[src/rtl/popcnt_chunk_seq.sv]
// popcnt_chunk_seq
//   Multi-cycle bit-count sequencer. A WIDTH-bit operand is latched on an
//   accepted start, optionally inverted (zero count), zero-padded to a whole
//   number of CHUNK-bit slices and presented one slice per cycle on slice_o
//   to an external combinational counter stage. The counts returned on cnt_i
//   are accumulated and the total is published on result with a done pulse.
//
// Ports
//   clk      in   1       rising-edge clock
//   reset    in   1       asynchronous reset, active low
//   start    in   1       count request, honoured in IDLE or DONE only
//   mode     in   1       0 = count ones, 1 = count zeros
//   operand  in   WIDTH   value to count, latched when start is accepted
//   abort    in   1       synchronous cancel of a running count
//   slice_o  out  CHUNK   current slice for the counter stage (0 when not running)
//   cnt_i    in   3       counter-stage result for slice_o, same cycle
//   busy     out  1       high while counting
//   done     out  1       one-cycle pulse, result valid
//   result   out  CW      last completed count, held until the next completes
module popcnt_chunk_seq #(
  parameter int WIDTH = 32,
  parameter int CHUNK = 6
) (
  input  logic                         clk,
  input  logic                         reset,
  input  logic                         start,
  input  logic                         mode,
  input  logic [WIDTH-1:0]             operand,
  input  logic                         abort,
  output logic [CHUNK-1:0]             slice_o,
  input  logic [2:0]                   cnt_i,
  output logic                         busy,
  output logic                         done,
  output logic [$clog2(WIDTH+1)-1:0]   result
);

  localparam int NCHUNK = (WIDTH + CHUNK - 1) / CHUNK;
  localparam int CW     = $clog2(WIDTH + 1);
  localparam int PW     = NCHUNK * CHUNK;
  localparam int IDXW   = (NCHUNK > 1) ? $clog2(NCHUNK) : 1;

  typedef enum logic [1:0] {
    IDLE = 2'd0,
    RUN  = 2'd1,
    DONE = 2'd2
  } state_t;

  state_t            state_q, state_d;
  logic [IDXW-1:0]   idx_q, idx_d;
  logic [CW-1:0]     acc_q, acc_d;
  logic [CW-1:0]     result_q, result_d;
  logic [PW-1:0]     opnd_q, opnd_d;
  logic [PW-1:0]     prep;
  logic [CW-1:0]     sum;

  // Operand preparation: inversion happens first and padding afterwards, so
  // the pad bits stay zero and never count in either mode. Storing the
  // prepared value means mode needs no register of its own.
  always_comb begin
    prep = '0;
    prep[WIDTH-1:0] = mode ? ~operand : operand;
  end

  // Running total including the slice currently on the counter stage;
  // wraps modulo 2^CW if the counter stage misbehaves.
  assign sum = acc_q + CW'(cnt_i);

  // Sequencer next-state logic. Abort is tested before the final-slice
  // check so a cancel on the last cycle still suppresses the result.
  always_comb begin
    state_d  = state_q;
    idx_d    = idx_q;
    acc_d    = acc_q;
    result_d = result_q;
    opnd_d   = opnd_q;
    case (state_q)
      IDLE, DONE: begin
        if (start) begin
          opnd_d  = prep;
          acc_d   = '0;
          idx_d   = '0;
          state_d = RUN;
        end else begin
          state_d = IDLE;
        end
      end
      RUN: begin
        if (abort) begin
          acc_d   = '0;
          idx_d   = '0;
          state_d = IDLE;
        end else begin
          acc_d = sum;
          idx_d = idx_q + 1'b1;
          if (idx_q == IDXW'(NCHUNK - 1)) begin
            result_d = sum;
            idx_d    = '0;
            state_d  = DONE;
          end
        end
      end
      default: begin
        acc_d   = '0;
        idx_d   = '0;
        state_d = IDLE;
      end
    endcase
  end

  // State registers with asynchronous active-low clear.
  always_ff @(posedge clk or negedge reset) begin
    if (!reset) begin
      state_q  <= IDLE;
      idx_q    <= '0;
      acc_q    <= '0;
      result_q <= '0;
      opnd_q   <= '0;
    end else begin
      state_q  <= state_d;
      idx_q    <= idx_d;
      acc_q    <= acc_d;
      result_q <= result_d;
      opnd_q   <= opnd_d;
    end
  end

  // Outputs decode straight from registered state; slice is forced to zero
  // outside RUN so the counter stage sees a quiet bus.
  always_comb begin
    slice_o = '0;
    if (state_q == RUN) begin
      slice_o = opnd_q[idx_q*CHUNK +: CHUNK];
    end
  end

  assign busy   = (state_q == RUN);
  assign done   = (state_q == DONE);
  assign result = result_q;

endmodule

[config.mk]
export PLATFORM = asap7
export DESIGN_NAME = popcnt_chunk_seq
export DESIGN_NICKNAME = d
export VERILOG_FILES = /design/src/rtl/popcnt_chunk_seq.sv
export SDC_FILE = /design/constraint.sdc
export NUM_CORES = 1
export LEC_CHECK = 0
export BUFFER_PORTS_ARGS = -buffer_cell BUFx2_ASAP7_75t_R
export CORE_UTILIZATION = 40
export CORNER = BC
export DETAILED_ROUTE_END_ITERATION = 6
export HOLD_SLACK_MARGIN = 2.0
export REMOVE_ABC_BUFFERS = 1
export SETUP_SLACK_MARGIN = 10.0
export SLEW_MARGIN = 20
export SYNTH_ARGS = -nofsm -noshare
export SYNTH_HDL_FRONTEND = slang
export SYNTH_SLANG_ARGS = --single-unit
[constraint.sdc]
# times in ps, capacitances in fF
create_clock -name clk -period 180 [get_ports clk]
set_input_delay 18 -clock clk [delete_from_list [all_inputs] [get_ports clk]]
set_output_delay 18 -clock clk [all_outputs]
set_load 5 [all_outputs]
# Yosys cells after proc, flatten, opt, wreduce, memory -nomap -nowiden
# Index checks and enable logic that the tools add are counted.
word_totals:
  inputBits: 40
  output_inout_bits: 14
  reg_bits: 49
  latchBits: 0
  word_cells: 33
  romBits: 0
  ramBits: 0
  n_memories: 0
classes:
  shift: 1
  reduce_logical: 4
  n_div: 0
  addsub: 2
  n_eq_ne: 5
  bitwise_logic: 2
  n_mux: 13
  magnitude_cmp: 0
  multipliers: 1
op_table:
  columns: ["cell", "n"]
  rows:
  - ["$shiftx 36x7->6", 1]
  - ["$mux 32", 1]
  - ["$not 32->32", 1]
  - ["$mux 6", 3]
  - ["$pmux 6 s2", 1]
  - ["$mux 3", 3]
  - ["$add 6x3->6", 1]
  - ["$pmux 3 s2", 1]
  - ["$mul 3x2->5 const B", 1]
  - ["$mux 2", 2]
  - ["$pmux 2 s2", 1]
  - ["$add 3x1->3 const B", 1]
  - ["$eq 3x3->1 const B", 1]
  - ["$ne 3x2->1 const B", 1]
  - ["$reduce_and 3->1", 1]
  - ["$eq 2x1->1 const B", 1]
  - ["$eq 2x2->1 const B", 1]
  - ["$logic_not 2->1", 1]
  - ["$ne 2x2->1 const B", 1]
  - ["$reduce_and 2->1", 1]
  - ["$reduce_or 2->1", 1]
  - ["$mux 1", 1]
  - ["$not 1->1", 1]

# Longest topological paths before layout
# Gate-level depths: netlist of run 1.
depth:
  ltp_word: 4
  ltp_mapped: 7
  ltp_nobuf: 7

# Worst setup path before layout of run 1
# OpenSTA, ideal clock, no wires.
synth_path:
  path_type: "register to register"
  start: "reg acc_q[0]"
  end: "reg result_q[2], in the netlist result[2]"
  period_less_slack_ps: 186.3
  arrival_ps: 171.6
  t_required_ps: 165.3
  path_slack_ps: -6.3
  setup_time_ps: 14.7
  n_path_buf: 0
  path_stages_with_launch: 8
  path_cell_list: "DFFASRHQNx1 INVx1 AND2x2 FAx1 XOR2x2 XOR2x2 AND2x2 AO21x2"
synth_via:
  elab_chain_cells: 1
synth_lines:
  columns: ["element", "line", "rtl"]
  rows:
  - ["start: declaration", "50", "logic [CW-1:0] acc_q, acc_d;"]
  - ["start signal: assignment", "115", "acc_q <= '0;"]
  - ["start signal: assignment", "121", "acc_q <= acc_d;"]
  - ["$add 6x3->6", "66", "assign sum = acc_q + CW'(cnt_i);"]
  - ["end signal: assignment", "122", "result_q <= result_d;"]
  - ["end: declaration", "51", "logic [CW-1:0] result_q, result_d;"]
# No other way between the ends.
# A chain may end at the register's enable or synchronous reset.

# Worst setup path in the final report of run 1
layout_path:
  start: "reg idx_q[1]"
  end: "out slice_o[3]"
layout_via:
  elab_chain_cells: 3
layout_lines:
  columns: ["element", "line", "rtl"]
  rows:
  - ["start: declaration", "49", "logic [IDXW-1:0] idx_q, idx_d;"]
  - ["start signal: assignment", "120", "idx_q <= idx_d;"]
  - ["$mul 3x2->5", "132", "slice_o = opnd_q[idx_q*CHUNK +: CHUNK];"]
  - ["$shiftx 36x7->6", "132", null]
  - ["$mux 6", "131", "if (state_q == RUN) begin"]
  - ["end: declaration", "30", "output logic [CHUNK-1:0] slice_o,"]
# No other way between the ends.

==> results.md, run 1 <==
* Final Skew at 4.030 ps
* Post-route total power at 1.326 mW
* Final slew viol count at 0
* Worst vdd ir at 6306 uV
* CP endpoint kind: output pin
* F_max at 4617 MHz
* Root buf cell: BUFx2
* CP Data Arrival Time at 199 ps
* Initial Util at 41.04%
* Fin worst setup slack at -36.58 ps
* Critical path data required time at 162 ps
* Hold Path Class: in -> reg
* Syn avg cell area at 0.1448 um^2
* DRC viols at 0
* Critical Path Start: idx_q[1]
* Clk pwr share at 14.7%
* Vias post-DR at 2902
* Share of power burned in registers at 41.0%
* Area share of the leading cell type in the synthesized netlist at 42.33%
* GP Congestion at 0.5198
* Fin crit period at 216.6 ps
* Synth Instances at 303
* Comb pwr share at 44.4%
* Setup violations, final at 6
* Register area share after synthesis at 42.33%
* CP endpoint: slice_o[3]
* Number of fill cells at 582
* R2R Setup Slk at 1 ps
* Die outline height at 12.47 um
* Final hold slack at 4.232 ps
* Pwr Density at 24140 nW/um^2
* CTS clk-pin slew, worst paths at 31 ps
* IO Port Bufs at 53
* Non-Filler Instances at 503
* Routed WL per cell at 1.515 um
* Crit path launch type: register
* Placed cells at 479
* Final core utilization at 51.35%
* Cell Int Power at 0.8810 mW
* First-pass GRT wire length at 1272 um
* Proportion of layout cells with a drive suffix above 1 at 50.59%
* Failing checks: setup timing
* Post-synth top area cell: DFFASRHQNx1
* Drt total wl at 762 um
* Fin Setup TNS at -214.8 ps
* Nets at 468
* P_leak at 30.95 nW
* Area growth, synth to finish at 25.12%
* Largest net degree at the start of global routing at 36
* CTS tree: built
* GRT Util Overall at 6.384%
* Remaining global-route overflow at 0
* DP HPWL at 570.9 um
* Worst Hold Launch: operand[30]
* Antenna Diode Count at 0
* Final Hold Violating Endpoints at 0
* Netlist cell types at 30
* Max_slew headroom at 78.20%
* CP Class: reg -> out
* FF-to-FF path depth at 7
* Number of global-route vias before repair at 2921
* Depth of the CTS H-tree at 2
* Antenna violation net count after detailed routing at 0
* CTS Buf Count at 5
* Area post-placement at 52.30 um^2
* I/O Pins at 54
* Worst-path fanout max at 13
* Post-place setup slack at -6.081 ps
* Die W at 12.47 um
* Worst r2r src: acc_q[0]
* Final worst-path cycle share at 120.3%
* Fin area at 54.91 um^2
* Site Rows at 38
* Slew @ Worst Pin at 69.75 ps
* Outcome: finished, violations left
* Ys Warns at 1
* Clock Latency Late Sink at 41 ps
* Synth top area cells: DFFASRHQNx1, XOR2x2, OA21x2
* Max-Cap Viols at 0
* TritonRoute pass-1 iters at 4
* DR iter-0 viols at 64
* Via density at 5.769
* Clock buffer depth at 2
* DIE AREA at 155.6 um^2
* Post-synthesis register bit count at 49
* Clk sinks at 49
* RSZ-0062 raised after global routing: yes
* Switching power at 0.4447 mW
* Post-Syn Area at 43.89 um^2
* Area of the core at 106.9 um^2
* Reg-to-Reg End: result[2]
* Sw Ratio at 33.54%
-- worst max-delay path: stages, from the launching register on --
cell	delay, ps
DFFASRHQNx1	52
BUFx6f	21
NAND2x1	7
OA211x2	25
OA21x2	17
OA21x2	18
BUFx6f	14
-- cell families after synthesis --
group	Yosys count	share of synthesized area (%)
AOI/OAI and AO/OA	86	20.70
and+or+nand+nor	77	15.68
buffers and inverters	52	7.176
DFF	49	42.33
xor gates and xnor gates	37	13.55
adders and majority gates	1	0.4651
other	1	0.09967
-- cells in the final DEF (no fill, tap or decap), types with 4 or more instances in the layout --
cell and instances:
INVx1 29, BUFx6f 10, NAND2x1 48, NOR2x1 4
AND3x1 4, AO21x1 10, TIEHIx1 49, OAI21x1 5
AND2x2 10, OA211x2 15, DFFASRHQNx1 49, OA21x2 49
BUFx3 18, BUFx2 64, XOR2x2 36, OR3x1 4
-- per-layer routing --
metal / global-route usage (%) / routed length (um) / vias to the layer above
M7: 0 / 0 / -
M6: 0 / 0 / 0
M5: 1.841 / 22 / 0
M4: 2.435 / 58 / 30
M3: 12.66 / 370 / 115
M2: 14.38 / 311 / 1582
M1: - / - / 1175
-- area by class of cell --
type / instances / area [um^2] / share of cell area, %
clock buffer: 7 / 0.6124 / 1.115
inverter: 34 / 1.648 / 3.001
multi-input combinational: 201 / 22.25 / 40.52
sequential: 49 / 18.57 / 33.83
tap: 76 / 2.216 / 4.036
tie: 49 / 2.143 / 3.903
timing repair buffer: 87 / 7.465 / 13.60
-- sequential cells by signal (all words and copies together), names as in the netlist --
signal   flops
acc_q        6
idx_q        3
opnd_q      32
result       6
state_q      2
-- how the worst min path moves through the flow --
| stage | end | slack, ps | cells after the start |
|---|---|---|---|
| 6_report | opnd_q[30] | 4 | 3 |
| 5_1_grt | opnd_q[4] | 2 | 3 |
| 4_1_cts | opnd_q[30] | 4 | 3 |
| 3_5_place_dp | result[0] | 30 | 1 |
| 3_3_place_gp | result[1] | 30 | 1 |
| 2_1_floorplan | acc_q[0] | 1 | 0 |
-- Yosys cell counts, drive strengths merged --
cell       instances
OA21              49
DFFASRHQN         49
AND4               1
OAI21              5
OR2                1
BUF               18
OA211             15
AO32               2
NOR2               4
NAND2             49
XNOR2              1
OR4                1
AOI21              1
XOR2              36
TIEHI              1
FA                 1
OA222              1
AND3               4
INV               34
AND2              11
AO21              12
OR5                1
OAI22              1
OR3                5
-- power by group through the flow --
stage                     logic, mW  clock network (mW)  registers [mW]
after global routing          0.616               0.210           0.550
final                         0.588               0.194           0.543
after global placement        0.545                   0           0.554
after CTS                     0.582               0.199           0.544
after detailed placement      0.548                   0           0.554
after floorplan               0.427                   0           0.560
-- timing repair --
item	CTS	global route
hold buffers	7	4
setup buffers	4	2
pin swaps	5	3
endpoints found under the setup margin	14	18
hold endpoints to repair	23	4
gates resized for setup	22	4
Note: power is estimated with default switching activity, not from simulation.
==> run 2, diff against run 1 <==
CORE_ASPECT_RATIO = 0.8   (was unset)
SKIP_LAST_GASP = 1   (was unset)
==> run 2 against run 1 <==
The run still ends with setup timing unresolved; clock power increased by 24%; critical path depth is 1 higher; combinational power up 3.6%; sequential share of layout area shrank 0.37 points; count of clock-buffer cells in the layout is 1 lower; global-route usage about the same; via count is 3.9% higher; maximum frequency shrank 1.9%; hold slack worse by 0.64 ps; final area grew 1.1%; largest cell class unchanged; critical path type unchanged; die area is 0.16% higher.
==> results.md, run 2 (synthesis gave the netlist of run 1 again) <==
* Outcome: finished, violations left (unchanged)
* Failing checks: setup timing (unchanged)
* Final Skew at 2.637 ps (was 4.030 ps)
* Fin crit period at 220.8 ps (was 216.6 ps)
* Fin worst setup slack at -40.83 ps (was -36.58 ps)
* DP HPWL at 560.2 um (was 570.9 um)
* Number of flip-flops in the largest register at 32 (unchanged)
* CTS Buf Count at 5 (unchanged)
* Max incr delay on CP at 44 ps (was 52 ps)
* Post-route total power at 1.392 mW (was 1.326 mW)
* Root buf cell: BUFx4 (was BUFx2)
* Post-place setup slack at 0.8155 ps (was -6.081 ps)
* Site Rows at 34 (was 38)
* I/O Pins at 54 (unchanged)
* Antenna violation net count after detailed routing at 0 (unchanged)
* Worst vdd ir at 5494 uV (was 6306 uV)
* Proportion of layout cells with a drive suffix above 1 at 50.81% (was 50.59%)
* CP endpoint kind: output pin (unchanged)
* Commonest non-fill, non-tap cell in the layout: BUFx2 (unchanged)
* Clock buffer depth at 2 (unchanged)
* DIE AREA at 155.9 um^2 (was 155.6 um^2)
* Clk sinks at 49 (unchanged)
* GP Congestion at 0.5377 (was 0.5198)
* Die W at 13.71 um (was 12.47 um)
* TritonRoute pass-1 iters at 2 (was 4)
* Critical path, cell by cell: BUFx6f -> BUFx12f -> NAND2x1 -> OA211x2 -> OA21x2 -> OA21x2 -> BUFx6f (was BUFx6f -> NAND2x1 -> OA211x2 -> OA21x2 -> OA21x2 -> BUFx6f)
* Area of the core at 107.1 um^2 (was 106.9 um^2)
* R2R Setup Slk at -2 ps (was 1 ps)
* F_max at 4528 MHz (was 4617 MHz)
* Fin Setup TNS at -243.0 ps (was -214.8 ps)
* Number of global-route vias before repair at 2902 (was 2921)
* Critical path buffers and inverters at 3 (was 2)
* Remaining global-route overflow at 0 (unchanged)
* Final worst-path cycle share at 122.7% (was 120.3%)
* Worst-path fanout max at 8 (was 13)
* M4 wire length at 55 um (was 58 um)
* Die outline height at 11.37 um (was 12.47 um)
* Max_slew headroom at 75.33% (was 78.20%)
* RSZ-0062 raised after global routing: yes (unchanged)
* CP Data Arrival Time at 203 ps (was 199 ps)
* Max-Cap Viols at 0 (unchanged)
* Largest net degree at the start of global routing at 50 (was 36)
* Initial Util at 40.99% (was 41.04%)
* Critical Path Start: idx_q[1] (unchanged)
* Routed WL per cell at 1.601 um (was 1.515 um)
* Crit path launch type: register (unchanged)
* Placed cells at 472 (was 479)
* Most frequent cells in the layout: BUFx2, OA21x2, DFFASRHQNx1, TIEHIx1, NAND2x1 (unchanged)
* DR iter-0 viols at 40 (was 64)
* Hold Path Class: in -> reg (unchanged)
* M3 wire len at 381 um (was 370 um)
* Nets at 472 (was 468)
* P_leak at 32.29 nW (was 30.95 nW)
* Final core utilization at 51.85% (was 51.35%)
* CTS clk-pin slew, worst paths at 21 ps (was 31 ps)
* GRT Util Overall at 6.380% (was 6.384%)
* Number of fill cells at 603 (was 582)
* Clock Latency Late Sink at 43 ps (was 41 ps)
* Final slew viol count at 0 (unchanged)
* Depth of the CTS H-tree at 2 (unchanged)
* IO Port Bufs at 53 (unchanged)
* Non-Filler Instances at 499 (was 503)
* CP Class: reg -> out (unchanged)
* Top delay family on crit path: compound AO/OA/AOI/OAI gates (unchanged)
* Worst Hold Launch: operand[7] (was operand[30])
* Critical path data required time at 162 ps (about the same)
* DRC viols at 0 (unchanged)
* Wl on M2 at 333 um (was 311 um)
* Top reg by flops: opnd_q (unchanged)
* Drt total wl at 799 um (was 762 um)
* Vias post-DR at 3015 (was 2902)
* Final hold slack at 3.592 ps (was 4.232 ps)
* Area growth, synth to finish at 26.51% (was 25.12%)
* Antenna Diode Count at 0 (unchanged)
* Worst r2r src: acc_q[0] (unchanged)
* CTS tree: built (unchanged)
* Fin area at 55.52 um^2 (was 54.91 um^2)
* Final Hold Violating Endpoints at 0 (unchanged)
* Setup violations, final at 7 (was 6)
* Slowest-stage cell, CP: DFFASRHQNx1 (unchanged)
* Via density at 6.042 (was 5.769)
* Slew @ Worst Pin at 78.95 ps (was 69.75 ps)
* Area post-placement at 52.27 um^2 (was 52.30 um^2)
* First-pass GRT wire length at 1295 um (was 1272 um)
* Pwr Density at 25070 nW/um^2 (was 24140 nW/um^2)
[run 2: changes by cell type in the layout (fill, tap and decap cells not counted), moves of 2 or more]
cell / previous run / this run
BUFx12f: 0 / 2
BUFx6f: 10 / 12
INVx2: 2 / 4
BUFx2: 64 / 58
BUFx4: 0 / 5
[run 2: worst min-delay path: cells and delay by family]
family	cells	cell delay, ps
buffers and inverters	1	11
xor gates and xnor gates	1	17
AOI/OAI and AO/OA	1	15
[run 2: routing by layer]
metal,global-route usage [%],part of all wire [%]
M4,2.003,6.9
M7,0,0
M2,14.83,42
M3,12.44,48
M5,1.888,3.5
M6,0,0
[run 2: worst paths after layout]
path                       cells past startpoint         end
setup / recovery                               7  slice_o[4]
hold / removal                                 3   opnd_q[7]
setup reg to reg                               7   result[2]
hold reg to reg                                1    acc_q[5]
max in group asynchronous                      4   result[5]
min in group asynchronous                      4  opnd_q[24]
[run 2: layout make-up]
type | instances | area [um^2] | share of cell area (%)
repair buffers | 91 | 8.165 | 14.71
clock buffers | 6 | 0.7436 | 1.339
multi-input cells | 201 | 22.23 | 40.05
flip-flops and latches | 49 | 18.57 | 33.46
inverters | 34 | 1.604 | 2.889
well taps | 68 | 1.983 | 3.571
tie cells | 49 | 2.143 | 3.860
clock inverters | 1 | 0.07290 | 0.1313
[run 2: where the power goes]
part,internal [mW],switching (mW),leakage (nW)
Clock,0.108,0.133,0.658
Combinational,0.359,0.250,25.9
Sequential,0.466,0.0772,5.76
[run 2: what timing repair did]
| action | CTS | global route |
|---|---|---|
| pin swaps | 10 | 6 |
| hold buffers | 6 | 4 |
| resized for setup | 21 | 2 |
| endpoints found under the hold margin | 52 | 4 |
| setup buffers | 3 | 5 |
| endpoints found under the setup margin | 12 | 26 |
| cloned | 2 | 0 |
==> run 3, diff against run 2 <==
CTS_BUF_LIST = BUFx8_ASAP7_75t_R   (was unset)
==> run 3 against run 2 <==
The run still ends with setup timing unresolved; clock power increased by 12%; power increased by 1.1%; utilization decreased by 0.75 points; die area unchanged; final area decreased by 1.4%; critical path type unchanged; count of clock-buffer cells in the layout decreased by 1; global-route usage about the same; largest power group unchanged.
==> results.md, run 3 (synthesis gave the netlist of run 1 again) <==
* Final core utilization at 51.10% (was 51.85%)
* Worst Hold Launch: cnt_i[0] (was operand[7])
* Reg-to-Reg End: result[2] (unchanged)
* CP Data Arrival Time at 195 ps (was 203 ps)
* F_max at 4700 MHz (was 4528 MHz)
* CP Depth at 7 (unchanged)
* CP endpoint kind: output pin (unchanged)
* Site Rows at 34 (unchanged)
* Final Hold Violating Endpoints at 0 (unchanged)
* Slowest-stage cell, CP: DFFASRHQNx1 (unchanged)
* M3 wire len at 372 um (was 381 um)
* M4 wire length at 57 um (was 55 um)
* P_leak at 31.58 nW (was 32.29 nW)
* Critical path, cell by cell: BUFx6f -> BUFx12f -> NAND2x1 -> OA211x2 -> OA21x2 -> OA21x2 -> BUFx6f (unchanged)
* DRC viols at 0 (unchanged)
* IO Port Bufs at 53 (unchanged)
* Fin area at 54.72 um^2 (was 55.52 um^2)
* CP Class: reg -> out (unchanged)
* Placed cells at 472 (unchanged)
* Worst-path fanout max at 8 (unchanged)
* Crit path launch type: register (unchanged)
* Largest net degree at the start of global routing at 50 (unchanged)
* FF-to-FF path depth at 7 (unchanged)
* Nets at 461 (was 472)
* Number of global-route vias before repair at 2889 (was 2902)
* Sw Ratio at 32.72% (was 33.05%)
* Depth of the CTS H-tree at 2 (unchanged)
* Hold EP: acc_q[0] (was opnd_q[7])
* Post-place setup slack at 0.8155 ps (unchanged)
* I/O Pins at 54 (unchanged)
* Top delay family on crit path: compound AO/OA/AOI/OAI gates (unchanged)
* GRT Util Overall at 6.385% (was 6.380%)
* CTS clk-pin slew, worst paths at 14 ps (was 21 ps)
* First-pass GRT wire length at 1294 um (was 1295 um)
* Remaining global-route overflow at 0 (unchanged)
* Top reg by flops: opnd_q (unchanged)
* RSZ-0062 raised after global routing: yes (unchanged)
* Outcome: finished, violations left (unchanged)
* TritonRoute pass-1 iters at 2 (unchanged)
* Antenna violation net count after detailed routing at 0 (unchanged)
* Fin crit period at 212.8 ps (was 220.8 ps)
* Area growth, synth to finish at 24.68% (was 26.51%)
* CTS tree: built (unchanged)
* Proportion of layout cells with a drive suffix above 1 at 49.52% (was 50.81%)
* Area post-placement at 52.27 um^2 (unchanged)
* Final worst-path cycle share at 118.2% (was 122.7%)
* Cell Int Power at 0.9470 mW (was 0.9319 mW)
* Non-Filler Instances at 488 (was 499)
* Fin worst setup slack at -32.79 ps (was -40.83 ps)
* Root buf cell: BUFx8 (was BUFx4)
* Final slew viol count at 0 (unchanged)
* Number of fill cells at 593 (was 603)
* Die outline height at 11.37 um (unchanged)
* Pwr Density at 25720 nW/um^2 (was 25070 nW/um^2)
* Worst vdd ir at 6035 uV (was 5494 uV)
* Final Skew at 2.182 ps (was 2.637 ps)
* Hold Crit Depth at 3 (unchanged)
* Routed WL per cell at 1.613 um (was 1.601 um)
* CTS Buf Count at 5 (unchanged)
* Vias post-DR at 2948 (was 3015)
* DP HPWL at 560.2 um (unchanged)
* R2R Setup Slk at -1 ps (was -2 ps)
* Setup violations, final at 7 (unchanged)
* Switching power at 0.4606 mW (was 0.4600 mW)
* Failing checks: setup timing (unchanged)
* Share of power burned in registers at 38.8% (was 39.0%)
* Comb pwr share at 42.2% (was 43.7%)
* Antenna Diode Count at 0 (unchanged)
* Number of flip-flops in the largest register at 32 (unchanged)
* DR iter-0 viols at 47 (was 40)
* Slew @ Worst Pin at 69.10 ps (was 78.95 ps)
* Clk sinks at 49 (unchanged)
* GP Congestion at 0.5377 (unchanged)
* Via density at 6.041 (was 6.042)
* Die W at 13.71 um (unchanged)
* Critical path data required time at 162 ps (about the same)
* Hold Path Class: in -> reg (unchanged)
* Wl on M2 at 329 um (was 333 um)
* Clock buffer depth at 2 (unchanged)
* Clock Latency Late Sink at 37 ps (was 43 ps)
* Critical path buffers and inverters at 3 (unchanged)
* Commonest non-fill, non-tap cell in the layout: BUFx2 (unchanged)
* DIE AREA at 155.9 um^2 (unchanged)
* Max incr delay on CP at 43 ps (was 44 ps)
* Worst r2r src: acc_q[0] (unchanged)
* Drt total wl at 787 um (was 799 um)
* Clk pwr share at 19.0% (was 17.3%)
* Area of the core at 107.1 um^2 (unchanged)
* Max_slew headroom at 78.41% (was 75.33%)
* Most frequent cells in the layout: BUFx2, OA21x2, DFFASRHQNx1, TIEHIx1, NAND2x1 (unchanged)
* Initial Util at 40.99% (unchanged)
* Max-Cap Viols at 0 (unchanged)
-- run 3: cell types whose count changed in the layout (fill, tap and decap cells not counted), sizes merged --
cell / previous run / this run
BUF: 97 / 85
INV: 35 / 36
-- run 3: per-stage QoR --
stage                     total power [mW]  setup TNS, ps  hold WS (ps)
after floorplan                     0.9866          -3289         1.097
after global placement               1.097              0         36.30
after detailed placement             1.099              0         35.80
after CTS                            1.401         -192.3         5.313
after global routing                 1.454         -223.7         6.762
final                                1.408         -193.3         6.449
-- run 3: worst max path at each step --
| stage | startpoint | end | slack, ps |
|---|---|---|---|
| detailed placement | acc_q[0] | result[2] | 0.8 |
| global placement | acc_q[0] | result[2] | 2 |
| finish | idx_q[1] | slice_o[4] | -33 |
| floorplan | state_q[0] | opnd_q[0] | -94 |
| CTS | idx_q[1] | slice_o[5] | -32 |
| global route | idx_q[1] | slice_o[4] | -38 |
-- run 3: per-layer routing --
metal	vias to the layer above	track usage, %	part of all wire [%]
M5	0	1.805	3.4
M7	-	0	0
M1	1161	-	-
M4	31	2.078	7.2
M6	0	0	0
M3	128	12.48	47
M2	1628	14.81	42
-- run 3: power by group through the flow --
| stage | Clock, mW | Sequential [mW] | Combinational, mW |
|---|---|---|---|
| 2_1_floorplan | 0 | 0.560 | 0.427 |
| 3_3_place_gp | 0 | 0.558 | 0.540 |
| 3_5_place_dp | 0 | 0.557 | 0.543 |
| 4_1_cts | 0.273 | 0.549 | 0.579 |
| 5_1_grt | 0.283 | 0.551 | 0.620 |
| 6_report | 0.268 | 0.546 | 0.594 |
-- run 3: area by class of cell --
class / instances / area, um^2 / share of cell area [%]
tie: 49 / 2.143 / 3.917
clock buffer: 5 / 0.8748 / 1.599
tap: 68 / 1.983 / 3.624
clock inverter: 2 / 0.1312 / 0.2398
timing repair buffer: 80 / 7.173 / 13.11
inverter: 34 / 1.604 / 2.931
sequential: 49 / 18.57 / 33.95
multi-input combinational: 201 / 22.23 / 40.63
-- run 3: worst reg2reg max path, stage delays in order, from the launching register on --
cell	delay, ps
DFFASRHQNx1	43
INVx1	9
AND2x2	18
FAx1	18
XOR2x2	31
XOR2x2	24
AND2x2	14
AO21x2	11
-- run 3: repair_timing --
| item | CTS | global route |
|---|---|---|
| setup endpoints to repair | 11 | 13 |
| setup buffers | 2 | 2 |
| endpoints found under the hold margin | 50 | 0 |
| pin swaps | 10 | 5 |
| gates resized for setup | 20 | 1 |
| hold buffers | 3 | 0 |
| gates cloned | 2 | 0 |
